<file path="config.mk">
export PLATFORM = ihp-sg13g2
export DESIGN_NAME = clk_gate_en_ctrl
export DESIGN_NICKNAME = d
export VERILOG_FILES = /design/src/rtl/clk_gate_en_ctrl_pkg.sv /design/src/rtl/clk_gate_en_ctrl_cnt.sv /design/src/rtl/clk_gate_en_ctrl.sv
export SDC_FILE = /design/constraint.sdc
export NUM_CORES = 1
export LEC_CHECK = 0
export ABC_AREA = 1
export BUFFER_PORTS_ARGS = -buffer_cell sg13g2_buf_2
export CAP_MARGIN = 20
export CORE_AREA = 18 18 81 84
export CTS_CLUSTER_DIAMETER = 30
export DETAILED_ROUTE_END_ITERATION = 8
export DIE_AREA = 0 0 99 102
export GPL_ROUTABILITY_DRIVEN = 1
export PLACE_DENSITY_LB_ADDON = 0.25
export SLEW_MARGIN = 20
export SYNTH_ARGS = -nofsm -noshare
export SYNTH_HDL_FRONTEND = slang
export SYNTH_SLANG_ARGS = --single-unit
</file>
<file path="constraint.sdc">
create_clock -name clk -period 1.33 [get_ports clk]
set_clock_uncertainty 0.1 [all_clocks]
set_input_delay 0.3325 -clock clk [delete_from_list [all_inputs] [get_ports clk]]
set_output_delay 0.3325 -clock clk [all_outputs]
set_load 0.1 [all_outputs]
</file>
<file path="src/rtl/clk_gate_en_ctrl_pkg.sv">
// Shared types for the downstream clock-enable controller.
// The state encoding doubles as the state_o debug value.
package clk_gate_en_ctrl_pkg;

  typedef enum logic [1:0] {
    ST_OFF  = 2'd0,
    ST_WAKE = 2'd1,
    ST_ON   = 2'd2,
    ST_HYST = 2'd3
  } clk_gate_state_t;

  localparam logic [1:0] ENC_OFF  = 2'd0;
  localparam logic [1:0] ENC_WAKE = 2'd1;
  localparam logic [1:0] ENC_ON   = 2'd2;
  localparam logic [1:0] ENC_HYST = 2'd3;

  function automatic logic state_clk_en(input clk_gate_state_t s);
    return (s != ST_OFF);
  endfunction

endpackage

</file>
<file path="src/rtl/clk_gate_en_ctrl_cnt.sv">
// Loadable down-counter that holds at zero instead of wrapping.
module clk_gate_en_ctrl_cnt #(
  parameter int W = 8
) (
  input  logic         clk,
  input  logic         rst,
  input  logic         load,
  input  logic         dec,
  input  logic [W-1:0] load_val,
  output logic [W-1:0] count
);

  always_ff @(posedge clk) begin
    if (rst) begin
      count <= '0;
    end else if (load) begin
      count <= load_val;
    end else if (dec && (count != '0)) begin
      count <= count - 1'b1;
    end
  end

endmodule

</file>
<file path="src/rtl/clk_gate_en_ctrl.sv">
// Sequences the enable of a downstream clock gate: wake delay on request,
// idle hysteresis before shutting the clock off again.
//
//   state | meaning
//   OFF   | downstream clock disabled, waiting for wake_req or force_on
//   WAKE  | clock enabled, counting out cfg_wake_dly before declaring ON
//   ON    | clock running, requests acknowledged
//   HYST  | downstream idle, counting out cfg_hyst before turning off
module clk_gate_en_ctrl
  import clk_gate_en_ctrl_pkg::*;
#(
  parameter int HYST_W = 8,
  parameter int DLY_W  = 4
) (
  input  logic              clk,
  input  logic              rst,
  input  logic              wake_req,
  input  logic              force_on,
  input  logic              idle,
  input  logic [DLY_W-1:0]  cfg_wake_dly,
  input  logic [HYST_W-1:0] cfg_hyst,
  output logic              clk_en,
  output logic              wake_ack,
  output logic [1:0]        state_o
);

  localparam int CW = (HYST_W > DLY_W) ? HYST_W : DLY_W;

  clk_gate_state_t state, state_nxt;
  logic            cnt_load;
  logic            cnt_dec;
  logic [CW-1:0]   cnt_load_val;
  logic [CW-1:0]   cnt;
  logic            cnt_zero;
  logic            keep_on;

  assign cnt_zero = (cnt == '0);
  assign keep_on  = wake_req | force_on;

  clk_gate_en_ctrl_cnt #(.W(CW)) u_cnt (
    .clk      (clk),
    .rst      (rst),
    .load     (cnt_load),
    .dec      (cnt_dec),
    .load_val (cnt_load_val),
    .count    (cnt)
  );

  always_comb begin
    state_nxt    = state;
    cnt_load     = 1'b0;
    cnt_dec      = 1'b0;
    cnt_load_val = '0;
    case (state)
      ST_OFF: begin
        if (keep_on) begin
          state_nxt    = ST_WAKE;
          cnt_load     = 1'b1;
          cnt_load_val = CW'(cfg_wake_dly);
        end
      end
      ST_WAKE: begin
        if (cnt_zero) state_nxt = ST_ON;
        else          cnt_dec   = 1'b1;
      end
      ST_ON: begin
        if (idle && !keep_on) begin
          state_nxt    = ST_HYST;
          cnt_load     = 1'b1;
          cnt_load_val = CW'(cfg_hyst);
        end
      end
      ST_HYST: begin
        // Any sign of activity beats expiry in the same cycle.
        if (keep_on || !idle) state_nxt = ST_ON;
        else if (cnt_zero)    state_nxt = ST_OFF;
        else                  cnt_dec   = 1'b1;
      end
      default: state_nxt = ST_OFF;
    endcase
  end

  // clk_en comes from next-state so it is a clean flop output aligned with state.
  always_ff @(posedge clk) begin
    if (rst) begin
      state    <= ST_OFF;
      clk_en   <= 1'b0;
      wake_ack <= 1'b0;
    end else begin
      state    <= state_nxt;
      clk_en   <= state_clk_en(state_nxt);
      wake_ack <= ((state == ST_ON) || (state == ST_HYST)) && wake_req;
    end
  end

  assign state_o = state;

endmodule

</file>
* After elaboration in Yosys (flattened, before gate mapping)
Index checks and enable logic that the tools add are counted.
** Storage, ports and cells
- Word-level logic and storage cells :: 38
- Bits of input ports :: 17
- Register bits :: 12
** Cells by class
- Bitwise logic cells :: 1
- Reduce and logical (&&, ||, !) cells :: 12
- Multiplexer cells :: 17
- Add/sub/neg operators :: 1
- Equal/unequal tests :: 3
** Operator list (count)
- $mux W8 :: 3
- $pmux W8 S2 :: 1
- $mux W2 :: 5
- $logic_not A8 Y1 :: 1
- $pmux W2 S4 :: 1
- $reduce_bool A8 Y1 :: 1
- $sub A8 B1 Y8 const B :: 1
- $eq A2 B2 Y1 const B :: 2
- $mux W1 :: 4
- $mux W4 :: 1
- $pmux W1 S2 :: 2
- $reduce_bool A2 Y1 :: 2
- $logic_and A1 B1 Y1 :: 3
- $eq A2 B1 Y1 const B :: 1
- $logic_not A1 Y1 :: 2
- $logic_not A2 Y1 :: 1
- $logic_or A1 B1 Y1 :: 2
- $or A1 B1 Y1 :: 1

* Depth between registers and ports, before layout
Gate-level depths: netlist of the first run.
- Depth after elaboration :: 7
- Depth in mapped cells :: 10

* Hierarchy
Synthesis of the first run repeated with hierarchy kept, for this count alone.
** Unflattened totals
- Cell total of the unflattened synthesis :: 129
- Area, all modules :: 1533.2 um2
** Modules (own cells, without submodules)
- clk_gate_en_ctrl_cnt :: cells an instance 75, area an instance 939.9 um2, instances 1
- clk_gate_en_ctrl :: cells an instance 54, area an instance 593.3 um2, instances 1

* Least setup slack after synthesis of the first run
Ideal clock, no wire load.
- Kind :: register -> register
- From :: register state[0], in the netlist state_o[0]
- To :: register u_cnt.count[6]
- Setup slack :: -0.267 ns
- Data required time :: 1.112 ns
- Cell stages (with the launch flop) :: 10
- Arrival :: 1.379 ns
- Library setup time :: 0.118 ns
- Path buffers :: 2
- Cells stage by stage :: dfrbpq_1 inv_1 nand4_1 buf_1 nand2_1 inv_1 nand2_2 buf_8 nor2b_1 nor2_2
** Between the ends
- Cells in the longest elaborated chain, start to end :: 4
- Elaborated cells between the ends (all ways) :: 10
- Those cells by class :: eq/ne (3); mux (4); reduce/logical (3)
** RTL lines
- start: declaration :: RTL line clk_gate_en_ctrl.sv:29 : clk_gate_state_t state, state_nxt;
- start signal: assignment :: RTL line clk_gate_en_ctrl.sv:90 : state <= state_nxt;
- $eq A2 B2 Y1 / $eq A2 B1 Y1 (equally long branches) :: RTL line clk_gate_en_ctrl.sv:54 : case (state)
- $pmux W1 S2 :: RTL line clk_gate_en_ctrl.sv:54
- $logic_and A1 B1 Y1 :: RTL line clk_gate_en_ctrl_cnt.sv:18 : end else if (dec && (count != '0)) begin
- $reduce_bool A2 Y1 (no line)
- end signal: assignment :: RTL line clk_gate_en_ctrl_cnt.sv:17 : count <= load_val;
- end signal: assignment :: RTL line clk_gate_en_ctrl_cnt.sv:19 : count <= count - 1'b1;
- end: declaration :: RTL line clk_gate_en_ctrl_cnt.sv:10 : output logic [W-1:0] count
Parallel ways exist; a longest one is shown, timed or not.
A chain may end at the register's enable or synchronous reset.

* Worst setup path in the final report of the first run
- From :: register u_cnt.count[0]
- To :: register u_cnt.count[4]
** Between the ends
- Cells in the longest elaborated chain, start to end :: 6
- Elaborated cells between the ends (all ways) :: 10
- Those cells by class :: add/sub (1); mux (5); reduce/logical (4)
** RTL lines
- branches (longest 6 deep; another with $sub A8 B1 Y8)
Parallel ways; which one is timed is not known. The select of a mux whose other input is x is not followed.

==> out/results.tsv, run 1 <==
stage	metric	value	unit
critical_path	path_class	flip-flop to flip-flop	
sta	whs	0.232	ns
finish	seqCellArea	595	sq um
critical_path	slowest_stage	dfrbpq_2	
floorplanning	tap_cells	0	
finish	drive_gt1_share	32.5	%
finish	antenna_cells	0	
finish	area_growth	32.0	%
clocking	root_buffer	buf_2	
floorplanning	start_util	37.2	%
finish	fillers	272	
finish	final_nets	187	
sta	fmax	755	MHz
finish	final_util	49.1	%
placed_design	gp_congestion	0.470	
finish	multi_input_area	818	sq um
clocking	cts_buffers	3	
pwr	power_frac_seq	39.0	%
worst_hold_path	hp-class	flip-flop to flip-flop	
critical_path	critical-path-max-stage-delay	0.21	ns
route	wl	2960	microns
critical_path	crit_path_cell_trace	nor2_2 -> nand3_1 -> nor3_2 -> nand3_1 -> nand2_2 -> nand2_2 -> buf_8 -> nand2_2 -> nand2_2 -> nor2_2	
sta	worstMarginPinSlew	0.241	ns
pwr	leakage	0.131	uW
grt	grt_pass1_vias	846	
placed_design	dp_cells	159	
sta	slew_headroom	90.4	%
logic_synthesis	syn_area	1490	sq um
clocking	clock_path_buffers	2	
sta	hold_viol_final	0	
pwr	p_clk_share	6.9	%
route	firstDrtPassIters	4	
route	drt_iter0_markers	37	
critical_path	rr_endpoint	u_cnt.count[4]	
route	drc_errors	0	
grt	grt_pass1_wl	4620	microns
clocking	cts_tree	built	
logic_synthesis	synth_cell_types	22	
worst_hold_path	hp-start	u_cnt.count[1]	
pwr	finalPower	1990	uW
clocking	clk-insertion-delay-late	0.18	ns
finish	final_cells	169	
logic_synthesis	synth_warnings	1	
route	wl_per_cell	17.5	microns
route	route.vias.total	841	
grt	grt_usage	4.20	%
worst_hold_path	hold_depth	2	
clocking	clock_sinks	12	
run_status	status	finished, final reports clean	
pwr	power_density	1010	nW/um^2
sta	rsz0062_at_grt	true	
placed_design	io_buffers	20	
clocking	cts.clk_slew.worst_paths	0.08	ns
logic_synthesis	yosysSeqAreaShare	39.4	%
sta	drv_slew	0	
route	ant_nets	0	
critical_path	required	1.30	ns
floorplanning	dieWidth	99	microns
critical_path	reg2reg_depth	10	
sta	setup_viol	0	
pwr	p_int	1200	uW
floorplanning	placementRows	17	
worst_hold_path	holdPathEnd	u_cnt.count[1]	
floorplanning	core_area	4010	sq um
sta	period_share	99.6	%
clocking	hold_buffers	0	
placed_design	dp.final_hpwl	2250	microns
logic_synthesis	synth_seq_cells	12	
sta	finalCriticalPeriod	1.32	ns
critical_path	reg2reg_slack	0.005	ns
pwr	vdd_drop_max	10.0	mV
grt	antenna_found_initial	0	
critical_path	rr_startpoint	u_cnt.count[0]	
route	viasPerCell	4.98	
grt	grt_max_degree	9	
critical_path	critPathCaptureType	flip-flop	
critical_path	cp-start-kind	flip-flop	
logic_synthesis	syn_inst	118	
run	drv_cap	0	
pwr	p_switching	788	uW
pwr	switching_share	39.6	%
floorplanning	die_h	102	microns
grt	grt_overflow	0	
floorplanning	io_pins	21	
critical_path	critical_path.max_fanout	8	
pwr	p_comb_share	54.2	%
critical_path	worst_path_most_repeated_cell	nand2_2	
floorplanning	fp.dieArea	10100	sq um
clocking	htreeDepth	1	
sta	drv_fanout	0	
logic_synthesis	synth_area_per_cell	12.6	sq um
critical_path	cp.arrival	1.30	ns
[critical path: cells and delay by family (launching register included)]
family	cells	cell delay, ns
buffers and inverters	1	0.11
DFF	1	0.21
and+or+nand+nor	9	0.79
[cells in the mapped netlist, drive strengths merged]
master / count / area, sq um
nand2: 34 / 269
nor2: 18 / 152
inv: 14 / 76.2
dfrbpq: 12 / 588
nor2b: 9 / 81.6
nand3: 7 / 63.5
a21oi: 6 / 54.4
nor3: 5 / 52.6
buf: 3 / 39.9
nand4: 2 / 21.8
xnor2: 2 / 29.0
a221oi: 1 / 14.5
a22oi: 1 / 10.8
and3: 1 / 12.7
nand2b: 1 / 9.07
o21ai: 1 / 9.07
tiehi: 1 / 7.26
[cells in the final DEF (no fill, tap or decap), drive strengths merged]
cell type   n
nor2       18
a22oi       1
inv        14
dfrbpq     12
nand2      34
xnor2       2
nor3        5
nand3       7
tiehi      12
and3        1
a21oi       6
nand2b      1
nor2b       9
nand4       2
o21ai       1
a221oi      1
buf        43
[cell families after synthesis]
family | synth area share (%)
compound gates | 5.96
xor+xnor | 1.95
buf+inv | 7.79
flops | 39.4
other cells | 0.487
simple gates | 44.4
[worst max-delay path by stage]
stage	start	endpoint	slack (ns)
3_3_place_gp	wake_req	u_cnt.count[2]	-0.009
2_1_floorplan	state_o[0]	u_cnt.count[6]	0.02
5_1_grt	u_cnt.count[1]	u_cnt.count[4]	-0.08
4_1_cts	u_cnt.count[0]	u_cnt.count[3]	0.02
6_report	u_cnt.count[0]	u_cnt.count[4]	0.005
3_5_place_dp	wake_req	u_cnt.count[2]	-0.02
[through the flow]
stage          TNS [ns]  setup WS [ns]  area [sq um]
2_1_floorplan         0         0.0166          1580
3_3_place_gp    -0.0172       -0.00858          1850
5_1_grt          -0.442        -0.0810          1970
6_report              0        0.00518          1970
3_5_place_dp    -0.0342        -0.0214          1850
4_1_cts               0         0.0164          1890
[flip-flops by register name, summed over array words and instances, names as in the netlist]
name         cells
state_o          2
u_cnt.count      8
wake_ack         1
clk_en           1
[power groups by stage]
stage          registers, uW  clock network, uW  logic, uW
4_1_cts                  771                144        969
3_3_place_gp             780                  0        956
2_1_floorplan            885                  0        608
6_report                 775                137       1080
3_5_place_dp             783                  0        962
5_1_grt                  783                162       1190
[layout make-up]
cell class                 instances  area share (%)
clock buffer                       4            1.75
inverter                          14            3.96
multi-input combinational         88            41.6
sequential                        12            30.2
tie                               12            4.42
timing repair buffer              39            18.1
[layer usage]
layer	vias to the layer above	share of wire, %	GRT usage, %	wire, microns
Metal3	17	37	6.43	1110
Metal2	352	60	10.8	1770
Metal1	472	-	-	-
Metal4	0	2.9	0	85
Metal5	-	0	0	0
[timing repair]
item,4_1_cts,5_1_grt
setup endpoints to repair,0,10
gates resized for setup,0,11
setup buffers,0,7
Power figures use the tool's default switching activity.
==> run 2: changes to the inputs <==
--- a/config.mk
+++ b/config.mk
@@ -8,10 +8,11 @@
 export ABC_AREA = 1
 export BUFFER_PORTS_ARGS = -buffer_cell sg13g2_buf_2
 export CAP_MARGIN = 20
-export CORE_AREA = 18 18 81 84
+export CELL_PAD_IN_SITES_DETAIL_PLACEMENT = 1
+export CELL_PAD_IN_SITES_GLOBAL_PLACEMENT = 1
+export CORE_UTILIZATION = 36
 export CTS_CLUSTER_DIAMETER = 30
 export DETAILED_ROUTE_END_ITERATION = 8
-export DIE_AREA = 0 0 99 102
 export GPL_ROUTABILITY_DRIVEN = 1
 export PLACE_DENSITY_LB_ADDON = 0.25
 export SLEW_MARGIN = 20
==> constraint.sdc (replaced) <==
create_clock -name clk -period 1.33 [get_ports clk]
set_clock_uncertainty 0.1 [all_clocks]
set_input_delay 0.133 -clock clk [delete_from_list [all_inputs] [get_ports clk]]
set_output_delay 0.133 -clock clk [all_outputs]
set_load 0.1 [all_outputs]
==> run 2 against run 1 <==
Maximum frequency up 1.0%. Non-clock buffer count down 4. Worst hold slack worse by 0.21 ns. Clock power about the same. Via count down 1.4%. Largest cell class unchanged. Largest power group unchanged. Highest routed layer unchanged.
==> out/results.tsv, run 2 (synthesis gave the netlist of run 1 again) <==
stage	metric	value	unit	change
run_status	status	finished, final reports clean		
clocking	hold_buffers	0		unchanged
floorplanning	die_h	99.4	microns	-2.6%
finish	final_common_cell	nand2_1		
critical_path	critical_path.max_fanout	5		-3
sta	slew_headroom	91.4	%	+1.0 points
route	metal4_length	31	microns	-64%
worst_hold_path	hp-class	primary input to flip-flop		
route	wl_per_cell	19.5	microns	+11%
finish	drive_gt1_share	27.3	%	-5.3 points
route	wl_metal3	1250	microns	+13%
sta	hold_viol_final	0		unchanged
route	wl	3210	microns	+8.4%
clocking	clock_sinks	12		unchanged
finish	multi_input_area	784	sq um	-4.2%
sta	worstMarginPinSlew	0.214	ns	-0.0263 ns
sta	drv_slew	0		unchanged
critical_path	crit_path_cell_trace	nor2_2 -> nand3_1 -> nor3_2 -> nand3_1 -> nand2_2 -> nand2_2 -> buf_2 -> nand2_1 -> nand2_1 -> nor2_1		
finish	fillers	299		+9.9%
clocking	clk-insertion-delay-late	0.18	ns	about the same
floorplanning	dieWidth	99.4	microns	+0.37%
clocking	htreeDepth	1		unchanged
critical_path	critPathBufInv	1		unchanged
route	viasPerCell	5.02		+0.96%
sta	whs	0.0270	ns	-0.205 ns
grt	grt_usage	4.86	%	+0.66 points
critical_path	slowest_stage	dfrbpq_2		
grt	grt_pass1_wl	5210	microns	+13%
placed_design	dp.final_hpwl	2570	microns	+14%
floorplanning	placementRows	16		-1
finish	top_register	u_cnt.count		
critical_path	crit_family	simple AND/OR/NAND/NOR gates		
placed_design	io_buffers	20		unchanged
finish	area_growth	26.4	%	
route	drc_errors	0		unchanged
sta	fmax	762	MHz	+1.0%
route	ant_nets	0		unchanged
placed_design	gp_congestion	0.491		+4.3%
clocking	clock_path_buffers	2		unchanged
finish	final_cell_mix	nand2_1, buf_2, inv_1, buf_1		
critical_path	critPathCaptureType	flip-flop		
sta	drv_fanout	0		unchanged
floorplanning	fp.dieArea	9870	sq um	-2.2%
finish	final_cells	165		-2.4%
critical_path	cp.arrival	1.28	ns	-0.02 ns
sta	fin_setup_tns	0	ns	unchanged
route	wl_metal2	1930	microns	+9.2%
route	top_layer	Metal4		
grt	grt_overflow	0		unchanged
pwr	power_density	1000	nW/um^2	-0.72%
route	route.vias.total	829		-1.4%
finish	final_nets	183		-2.1%
sta	setup_viol	0		unchanged
critical_path	cp-start-kind	flip-flop		
route	firstDrtPassIters	6		+2
sta	rsz0062_at_grt	true		
clocking	cts_buffers	3		unchanged
clocking	cts.clk_slew.worst_paths	0.08	ns	about the same
clocking	root_buffer	buf_2		
sta	finalCriticalPeriod	1.31	ns	-0.0132 ns
finish	largest_reg_flops	8		unchanged
critical_path	critical-path-max-stage-delay	0.22	ns	about the same
grt	grt_pass1_vias	853		+0.83%
finish	seqCellArea	595	sq um	unchanged
pwr	vdd_drop_max	15.2	mV	+52%
route	drt_iter0_markers	50		+35%
finish	antenna_cells	0		unchanged
critical_path	required	1.29	ns	about the same
floorplanning	tap_cells	0		unchanged
grt	antenna_found_initial	0		unchanged
pwr	leakage	0.114	uW	-13%
run	drv_cap	0		unchanged
placed_design	dp_cells	153		-3.8%
floorplanning	start_util	38.6	%	+1.4 points
clocking	cts_tree	built		
floorplanning	io_pins	21		unchanged
sta	period_share	98.6	%	-0.99 points
grt	grt_max_degree	8		-1
floorplanning	core_area	3860	sq um	-3.7%
critical_path	path_class	flip-flop to flip-flop		
==> run 2: cell types whose count changed in the layout (fill, tap and decap cells not counted), sizes merged <==
cell / delta
buf: -4
==> run 2: path summary, 6_finish.rpt <==
| check | start | end | slack (ns) | depth (start not counted) |
|---|---|---|---|---|
| worst max-delay path | u_cnt.count[1] | u_cnt.count[5] | 0.02 | 10 |
| worst min register to register | u_cnt.count[1] | u_cnt.count[1] | 0.24 | 2 |
| worst max register to register | u_cnt.count[1] | u_cnt.count[5] | 0.02 | 10 |
| worst min-delay path | wake_req | wake_ack | 0.03 | 2 |
==> run 2: report_power, final <==
part / internal, uW / switching, uW
sequential: 702 / 73.5
combinational: 375 / 605
clock: 53.7 / 80.9
total: 1130 / 759
==> run 2: per-layer routing <==
layer   vias to the layer above  track usage [%]
Metal1                      459                -
Metal2                      366             13.7
Metal3                        4             6.68
Metal4                        0                0
Metal5                        -                0
==> run 2: worst reg2reg max path, stage by stage, from the launching register on <==
cell and delay [ns]:
dfrbpq_2 0.22, nor2_2 0.07, nand3_1 0.12, nor3_2 0.13, nand3_1 0.15, nand2_2 0.08, nand2_2 0.09, buf_2 0.11
nand2_1 0.04, nand2_1 0.05, nor2_1 0.05
==> run 2: final cells by class <==
cell class	instances	area share, %
multi-input cells	88	41.6
flip-flops and latches	12	31.6
repair buffers	35	16.3
tie cells	12	4.62
inverters	14	4.14
clock buffers	4	1.83
==> run 2: repair_timing <==
action | CTS | global route
gates resized for setup | 0 | 3
endpoints found under the setup margin | 3 | 10
pin swaps | 1 | 4
cloned | 0 | 0
setup buffers | 3 | 5
==> run 2: metrics by stage <==
step	setup WS (ns)	instance area [sq um]	total power, uW	util (%)
after floorplan	0.0166	1580	1490	-
after global placement	0.0194	1790	1660	46.3
after detailed placement	0.0126	1790	1690	46.3
after CTS	0.0344	1840	1850	47.7
after global routing	-0.0930	1890	2050	48.8
final	0.0184	1890	1890	48.8
